`src/rtl/cpu0_mem_pkg.sv`:
```
// cpu0_mem_pkg: shared types and constants for the cpu0 memory bus arbiter.
// Width codes, memory/IO window defaults, the arbiter state encoding, the
// latched request-field struct and the address decode helper.
package cpu0_mem_pkg;

  // Operand width codes as seen on size*/m_size.
  localparam logic [1:0] BYTE  = 2'd0;
  localparam logic [1:0] INT16 = 2'd1;
  localparam logic [1:0] INT24 = 2'd2;
  localparam logic [1:0] INT32 = 2'd3;

  localparam logic [31:0] MEMSIZE_DEFAULT = 32'h0008_0000;
  localparam logic [31:0] IOADDR_DEFAULT  = 32'h0008_0000;

  typedef enum logic [1:0] {
    ST_IDLE   = 2'd0,
    ST_ACCESS = 2'd1,
    ST_DONE   = 2'd2
  } state_t;

  // What an address turns into once decoded.
  typedef enum logic [1:0] {
    K_MEM = 2'd0,
    K_IO  = 2'd1,
    K_ERR = 2'd2
  } kind_t;

  typedef struct packed {
    logic        rw;     // 1 = read, 0 = write
    logic [1:0]  size;
    logic [31:0] addr;
    logic [31:0] wdata;
  } req_fields_t;

  // The IO port wins over the range check: IOADDR sits right at the top of
  // the array, so it would otherwise decode as out of range.
  function automatic kind_t decode_kind(input logic [31:0] addr,
                                        input logic [31:0] memsize,
                                        input logic [31:0] ioaddr);
    if (addr == ioaddr)            return K_IO;
    if (addr > memsize - 32'd4)    return K_ERR;
    return K_MEM;
  endfunction

endpackage

```
`src/rtl/cpu0_rr_pick2.sv`:
```
// cpu0_rr_pick2: combinational two-way round-robin winner select.
//   req  : request vector, bit n = port n
//   last : port served most recently (loses a tie)
//   excl : ports that may not win this cycle
//   win  : winning port index
//   vld  : some eligible port is requesting
module cpu0_rr_pick2 (
  input  logic [1:0] req,
  input  logic       last,
  input  logic [1:0] excl,
  output logic       win,
  output logic       vld
);

  logic [1:0] eff;

  always_comb begin
    eff = req & ~excl;
    vld = |eff;
    win = 1'b0;
    case (eff)
      2'b10:   win = 1'b1;
      2'b11:   win = ~last;
      default: win = 1'b0;
    endcase
  end

endmodule

```
`src/rtl/cpu0_mem_arbiter.sv`:
```
// cpu0_mem_arbiter: serialises two bus masters onto memory0.
//   clock, reset (async, active-low)
//   port n: req/rw/size/addr/wdata in, gnt/ack out; shared rdata/err
//   io_wr/io_data : write strobe and data for the output port at IOADDR
//   m_en/m_rw/m_size/m_abus/m_dout out, m_din in : memory0 interface
//   dbg_state     : current FSM state (state_t encoding)
//
// Handshake: a master raises req with its fields and holds req until it sees
// its one-cycle ack; the fields are latched at grant, so they may change
// freely afterwards. gnt marks bus ownership, ack (qualified by err) marks
// completion, and rdata is valid in the ack cycle and held until the next ack.
module cpu0_mem_arbiter
  import cpu0_mem_pkg::*;
#(
  parameter int unsigned MEM_LAT = 1,
  parameter logic [31:0] MEMSIZE = MEMSIZE_DEFAULT,
  parameter logic [31:0] IOADDR  = IOADDR_DEFAULT
) (
  input  logic        clock,
  input  logic        reset,
  input  logic        req0,
  input  logic        req1,
  input  logic        rw0,
  input  logic        rw1,
  input  logic [1:0]  size0,
  input  logic [1:0]  size1,
  input  logic [31:0] addr0,
  input  logic [31:0] addr1,
  input  logic [31:0] wdata0,
  input  logic [31:0] wdata1,
  output logic        gnt0,
  output logic        gnt1,
  output logic        ack0,
  output logic        ack1,
  output logic [31:0] rdata,
  output logic        err,
  output logic        io_wr,
  output logic [31:0] io_data,
  output logic        m_en,
  output logic        m_rw,
  output logic [1:0]  m_size,
  output logic [31:0] m_abus,
  output logic [31:0] m_dout,
  input  logic [31:0] m_din,
  output logic [1:0]  dbg_state
);

  state_t      state;
  req_fields_t cur;        // fields of the access in flight (or pending)
  kind_t       cur_kind;
  logic        owner;      // port that owns cur
  logic        last;       // last-served port
  logic [2:0]  cnt;        // m_en cycles remaining after this one

  req_fields_t in0, in1, win_f, launch_f;
  kind_t       win_kind, launch_kind;
  logic [1:0]  excl;
  logic        win, win_vld;

  assign in0 = '{rw: rw0, size: size0, addr: addr0, wdata: wdata0};
  assign in1 = '{rw: rw1, size: size1, addr: addr1, wdata: wdata1};
  assign win_f    = win ? in1 : in0;
  assign win_kind = decode_kind(win_f.addr, MEMSIZE, IOADDR);

  // While an access is in flight only the other port may be picked; this is
  // also what makes the just-acked port's req invisible in its ack cycle.
  assign excl = (state == ST_ACCESS) ? (owner ? 2'b10 : 2'b01) : 2'b00;

  cpu0_rr_pick2 u_pick (
    .req  ({req1, req0}),
    .last (last),
    .excl (excl),
    .win  (win),
    .vld  (win_vld)
  );

  // Fields entering ACCESS: fresh from the winner in IDLE, or the pending
  // grant latched during the previous owner's last ACCESS cycle.
  always_comb begin
    launch_f    = cur;
    launch_kind = cur_kind;
    if (state == ST_IDLE) begin
      launch_f    = win_f;
      launch_kind = win_kind;
    end
  end

  assign dbg_state = state;

  always_ff @(posedge clock or negedge reset) begin
    if (!reset) begin
      state    <= ST_IDLE;
      cur      <= '0;
      cur_kind <= K_MEM;
      owner    <= 1'b0;
      last     <= 1'b1;
      cnt      <= 3'd0;
      gnt0     <= 1'b0;
      gnt1     <= 1'b0;
      ack0     <= 1'b0;
      ack1     <= 1'b0;
      err      <= 1'b0;
      io_wr    <= 1'b0;
      io_data  <= 32'h0;
      rdata    <= 32'h0;
      m_en     <= 1'b0;
      m_rw     <= 1'b1;
      m_size   <= INT32;
      m_abus   <= 32'h0;
      m_dout   <= 32'h0;
    end else begin
      ack0  <= 1'b0;
      ack1  <= 1'b0;
      err   <= 1'b0;
      io_wr <= 1'b0;

      // Entering ACCESS from IDLE or DONE: drive the memory only for
      // addresses that decode into the array.
      if ((state == ST_IDLE && win_vld) || (state == ST_DONE && (gnt0 || gnt1))) begin
        cnt <= 3'(MEM_LAT - 1);
        if (launch_kind == K_MEM) begin
          m_en   <= 1'b1;
          m_rw   <= launch_f.rw;
          m_size <= launch_f.size;
          m_abus <= launch_f.addr;
          m_dout <= launch_f.wdata;
        end
      end

      case (state)
        ST_IDLE: begin
          if (win_vld) begin
            cur      <= win_f;
            cur_kind <= win_kind;
            owner    <= win;
            gnt0     <= ~win;
            gnt1     <= win;
            state    <= ST_ACCESS;
          end
        end
        ST_ACCESS: begin
          if (cur_kind == K_MEM && cnt != 3'd0) begin
            cnt <= cnt - 3'd1;
          end else begin
            m_en <= 1'b0;
            case (cur_kind)
              K_MEM: if (cur.rw) rdata <= m_din;
              K_IO: begin
                if (cur.rw) begin
                  rdata <= 32'h0;
                end else begin
                  io_wr   <= 1'b1;
                  io_data <= cur.wdata;
                end
              end
              default: err <= 1'b1;
            endcase
            ack0  <= ~owner;
            ack1  <= owner;
            last  <= owner;
            gnt0  <= 1'b0;
            gnt1  <= 1'b0;
            state <= ST_DONE;
            // Hand the bus to the other port so its gnt shows in this ack cycle.
            if (win_vld) begin
              cur      <= win_f;
              cur_kind <= win_kind;
              owner    <= win;
              gnt0     <= ~win;
              gnt1     <= win;
            end
          end
        end
        ST_DONE: begin
          state <= (gnt0 || gnt1) ? ST_ACCESS : ST_IDLE;
        end
        default: state <= ST_IDLE;
      endcase
    end
  end

endmodule

```
`config.mk`:
```
export PLATFORM = ihp-sg13g2
export DESIGN_NAME = cpu0_mem_arbiter
export DESIGN_NICKNAME = d
export VERILOG_FILES = /design/src/rtl/cpu0_mem_pkg.sv /design/src/rtl/cpu0_rr_pick2.sv /design/src/rtl/cpu0_mem_arbiter.sv
export SDC_FILE = /design/constraint.sdc
export NUM_CORES = 1
export LEC_CHECK = 0
export BUFFER_PORTS_ARGS = -buffer_cell sg13g2_buf_2
export CAP_MARGIN = 40
export CORE_AREA = 20 20 218 221
export CTS_BUF_LIST = sg13g2_buf_16
export CTS_CLUSTER_DIAMETER = 200
export DETAILED_ROUTE_END_ITERATION = 16
export DIE_AREA = 0 0 238 241
export PLACE_DENSITY = 0.79
export SLEW_MARGIN = 20
export SYNTH_ARGS = -nofsm -noshare
export SYNTH_HDL_FRONTEND = slang
export SYNTH_SLANG_ARGS = --single-unit
```
`constraint.sdc`:
```
create_clock -name clock -period 1.55 [get_ports clock]
set_input_delay 0.0775 -clock clock [delete_from_list [all_inputs] [get_ports clock]]
set_output_delay 0.0775 -clock clock [all_outputs]
set_load 0.005 [all_outputs]
```
# After elaboration in Yosys (flattened, before gate mapping)
# Index checks and enable logic that the tools add are counted.
# word_totals
ff_bits,214
out_inout_bits,140
# classes
order_cmp,1
n_bitwise,7
eq_ne,10
n_mux,55
n_addsub,1
reduce_logical,20
# ops
operator,n
two-way mux 67 bit,4
one-hot mux 67 bit (2 select lines),1
two-way mux 32 bit,2
one-hot mux 32 bit (2 select lines),1
"== test 32 x 20 -> 1 bit, second input constant",1
"> comparator 32 x 19 -> 1 bit, second input constant",1
two-way mux 1 bit,27
two-way mux 2 bit,11
two-way mux 3 bit,3
"inequality test 2 bit, second input constant",4
one-hot mux 1 bit (2 select lines),4
AND reduction 2 bit,4
"== test 2 bit, second input constant",3
zero test 2 bit,3
one-hot mux 2 bit (3 select lines),1
NOT 1 bit,5
AND reduction 5 bit,1
"== test 2 x 1 -> 1 bit, second input constant",2
one-hot mux 2 bit (2 select lines),1
AND reduction 4 bit,1
nonzero test 2 bit,2
OR reduction 2 bit,2
logical AND 1 bit,3
AND reduction 3 bit,1
5 further kinds,6

# Depth between registers and ports, before layout
# logic_depth
depth_word,18
ltp_mapped,12
depth_no_buf,6

# Modules after synthesis
# From an unflattened synthesis, not the netlist that was laid out.
# hier_totals
hier_cells,976
area_unflattened_um2,17922.4
# modules_own_cells
module,cells_each,area_each_um2,instances,seq_area_each_um2
cpu0_mem_arbiter,972,17882.5,1,10483.6
cpu0_rr_pick2,4,39.9,1,0.0

# Least setup slack after synthesis
# No wires, ideal clock.
# synth_timing
kind,register to register
startpoint,"register state[1], in the netlist dbg_state[1]"
endpoint,register m_abus[0]
required_time_ns,1.432
setup_slack_ns,0.054
path_stages_with_launch,12
n_path_buf,5
arrival_time_ns,1.378
setup_ns,0.118
synth_period_minus_slack_ns,1.496
cell_sequence,dfrbpq_1 > buf_8 > nand2b_2 > mux2_1 > buf_4 > a221oi_1 > a21o_2 > a21o_2 > buf_8 > buf_16 > buf_16 > mux2_1
# synth_via
elab_chain_cells,15
word_cells_on_any_way,26
cone_classes,1 x order compare; 5 x eq/ne; 11 x mux; 2 x bitwise; 7 x reduce/logical
# synth_lines
item,line,text
from (decl),cpu0_mem_arbiter.sv:48,state_t state;
from (signal assigned),cpu0_mem_arbiter.sv:175,state <= (gnt0 || gnt1) ? ST_ACCESS : ST_IDLE;
== test 2 x 1 -> 1 bit,cpu0_mem_arbiter.sv:67,assign excl = (state == ST_ACCESS) ? (owner ? 2'b10 : 2'b01) : 2'b00;
two-way mux 2 bit,cpu0_mem_arbiter.sv:67,
NOT 2 bit,cpu0_rr_pick2.sv:18,eff = req & ~excl;
AND 2 bit,cpu0_rr_pick2.sv:18,
== test 2 bit,cpu0_rr_pick2.sv:21,case (eff)
one-hot mux 1 bit (2 select lines),cpu0_rr_pick2.sv:21,
two-way mux 67 bit,cpu0_mem_arbiter.sv:62,assign win_f = win ? in1 : in0;
> comparator 32 x 19 -> 1 bit,cpu0_mem_pkg.sv:41,if (addr > memsize - 32'd4) return K_ERR;
two-way mux 1 bit (2 in series),cpu0_mem_pkg.sv:41,
two-way mux 2 bit,cpu0_mem_pkg.sv:42,return K_MEM;
two-way mux 2 bit,cpu0_mem_pkg.sv:41,
two-way mux 2 bit,cpu0_mem_arbiter.sv:82,if (state == ST_IDLE) begin
zero test 2 bit,cpu0_mem_arbiter.sv:121,if (launch_kind == K_MEM) begin
AND reduction 2 bit (no source line),--,
to (signal assigned),cpu0_mem_arbiter.sv:125,m_abus <= launch_f.addr;
to (decl),cpu0_mem_arbiter.sv:42,"output logic [31:0] m_abus,"
# Several ways; a longest one is shown, not always the timed one. The select of a mux whose other input is x is not followed.
# A chain may end at the register's enable or synchronous reset.

# Worst setup path after layout
# layout_timing
startpoint,"register state[1], in the netlist dbg_state[1]"
endpoint,register m_abus[9]
# Same word-level chain as after synthesis.

==> metrics.yaml <==
outcome:
  status: "complete, no violations"
yosys:
  avgSynthCellArea_um2: 18.5
  synth-main-ff-cell: "dfrbpq_1"
  netlist-cell-type-count: 32
  synth_area_mm2: 0.0185
  synthCells: 997
  yosysSeqAreaShare_pct: 56.7
  ys_warn_count: 1
  synth-seq-cells: 214
  syn-num-nets: 1167
clocking:
  cts_root_buffer: "buf_16"
  cts_tree: "built"
  cts.sinks: 214
  clk_latency_ps: 250
  htreeDepth: 2
  cts.path.max_buffers: 3
  clkTransAtPathRegs_ps: 30
  numCtsBuffers: 32
timing:
  fin_tns_setup_ps: 0
  fmax_ghz: 0.684
  skew_ps: 8.84
  period_share_pct: 94.4
  hold_viol: 0
  rsz0062_at_grt: "false"
  min_period_ps: 1460
  drv_fanout: 0
  worstMarginPinSlew_ps: 459
  setup_violations: 0
  slew_headroom_pct: 81.7
  maxSlewViolCount: 0
floorplanning:
  num_rows: 52
  die_w_um: 238
  initial_core_util_pct: 47.5
  die_area_mm2: 0.0574
  core_mm2: 0.0389
  die_h_um: 241
  io_pins: 310
  num_tap_cells: 0
route:
  wire_per_inst_um: 31.7
  dr.pass1.iters: 4
  vias_per_cell: 6.08
  wl_um: 46500
  vias: 8933
  drc: 0
  drt_first_iter_violations: 433
  antenna_left: 0
critical_path:
  worstPathArrival_ps: 1590
  end_kind: "flop"
  regToRegStartpoint: "dbg_state[1]"
  worstPathRequired_ps: 1670
  crit_start: "dbg_state[1]"
  crit_type: "reg -> reg"
  worstRegToRegCells: 8
  setup.worst_path.start_class: "flop"
  path_max_fanout: 8
grt:
  grt_overflow: 0
  antenna_found_initial: 0
  grt_pass1_vias: 9185
  grt_usage_pct: 10.4
  grt_first_pass_wirelength_um: 68400
  grt_max_degree: 9
layout:
  regArea_mm2: 0.0105
  filler_cell_count: 1895
  n_antenna_cell: 0
  layout-drive-gt1-share_pct: 27.6
  multiInputGateArea_mm2: 0.00704
  nNetsFinal: 1639
  final_cells: 1469
  syn2layout_area_growth_pct: 30.6
job:
  maxCapViolCount: 0
placed_design:
  dp_cells: 1400
  numPortBuffers: 309
  routabilityCongestion: 0.626
  dpl.hpwl_um: 36800
power:
  p_clk_share_pct: 19.6
  finalPower_mw: 23.8
  switchingPower_mw: 6.15
  power.density_mw_per_mm2: 988
  seqPwrFrac_pct: 51.1
  power.internal_mw: 17.7
  netSwitchingFraction_pct: 25.8
  p_leak_nw: 1120
  pwr-share-comb_pct: 29.3
  peakVddDrop_v: 0.0142
worst_hold_path:
  min_path_type: "in -> reg"
  worstHoldStart: "m_din[29]"
  worstHoldPathCells: 3
power by group through the flow:
stage / Clock, mW / Combinational [mW] / Sequential [mW]
3_3_place_gp: 0 / 6.66 / 12.2
3_5_place_dp: 0 / 6.83 / 12.2
6_report: 4.67 / 6.98 / 12.2
5_1_grt: 4.88 / 7.68 / 12.4
4_1_cts: 4.70 / 6.92 / 12.2
2_1_floorplan: 0 / 3.81 / 12.0
sequential cells by signal (all words and copies together) (netlist names), 2 cells and up:
name,flops
m_abus,32
cur,67
dbg_state,2
cnt,3
m_size,2
cur_kind,2
m_dout,32
rdata,32
io_data,32
routing by layer:
layer / up-vias / track usage, % / routed length, um
Metal1: 4575 / - / -
Metal2: 4121 / 25.3 / 24100
Metal3: 237 / 16.7 / 20800
Metal4: 0 / 0.474 / 1640
Metal5: - / 0 / 0
cells in the final DEF (no fill, tap or decap), types with 8 or more instances in the layout:
cell type      count
a21oi_2            8
nand4_1           20
buf_2            330
and3_1            50
nand2_1           86
buf_1            134
buf_8             15
dfrbpq_1         214
mux2_1            92
buf_4             11
and2_1            23
nor4_1            17
a21oi_1          125
nand2b_1          37
o21ai_1          106
buf_16            33
dlygate4sd3_1     29
inv_1             27
nor2_1            76
worst max-delay path, cell delays in order, from the launching register on:
cell,delay [ps]
dfrbpq_1,170
nand2b_2,110
mux2_2,200
and4_1,200
a21o_2,140
a21o_2,150
buf_8,110
buf_4,110
mux2_1,150
metrics by stage:
stage	setup slack, ps	utilization, %	cell area (um2)	hold slack (ps)
2_1_floorplan	53.8	-	18500	175
3_3_place_gp	-6.81	56.7	22000	254
3_5_place_dp	-32.0	56.7	22000	256
4_1_cts	28.0	61.8	24000	2.62
5_1_grt	2.02	62.1	24100	10.6
6_report	87.2	62.1	24100	31.8
logic make-up (layout without fill, tap and decap cells):
kind of cell           Yosys count  after routing  synth area share, %
XOR/XNOR                         1              1               0.0785
AND/OR/NAND/NOR                334            334                 16.3
AO/OA/AOI/OAI                  247            247                 12.3
buffers and inverters          108            580                 5.47
multiplexers                    93             93                 9.13
flip-flops                     214            214                 56.7
path summary, 6_finish.rpt:
path | end | slack (ps)
max | m_abus[9] | 90
min | rdata[29] | 30
max reg2reg | m_abus[9] | 90
min reg2reg | cnt[2] | 270
max in group asynchronous | m_abus[28] | 880
min in group asynchronous | cur[25] | 70
synth_stat cells, types with 2 or more instances:
library cell / number / area share, %
and3_1: 50 / 3.4
nand2b_1: 38 / 1.9
nand4_1: 20 / 1.2
and4_1: 2 / 0.16
nor2b_1: 3 / 0.15
and2_1: 23 / 1.1
mux2_1: 93 / 9.1
dfrbpq_1: 214 / 57
a21o_1: 2 / 0.14
a21oi_1: 133 / 6.5
a21o_2: 2 / 0.16
or2_1: 3 / 0.15
buf_8: 5 / 0.64
inv_1: 27 / 0.80
o21ai_1: 106 / 5.2
nor4_1: 17 / 1.0
nor3_1: 4 / 0.20
nand3_1: 6 / 0.29
a22oi_1: 3 / 0.18
buf_1: 52 / 2.0
nor2_1: 76 / 3.0
nand2_1: 87 / 3.4
buf_2: 19 / 0.93
buf_16: 4 / 0.98
repair_timing:
item / 4_1_cts / 5_1_grt
hold buffers: 29 / 0
cloned: 0 / 0
endpoints found under the setup margin: 6 / 67
pin swaps: 0 / 2
gates resized for setup: 1 / 16
hold endpoints to repair: 29 / 0
setup buffers: 0 / 7
area by class of cell:
cell class                 instances  share of cell area [%]
sequential                       214                    43.5
clock inverter                     1                  0.0301
multi-input combinational        675                    29.2
timing repair buffer             519                    20.5
inverter                          27                   0.609
clock buffer                      33                    6.20
No activity file was read; power rests on OpenSTA's default activity.
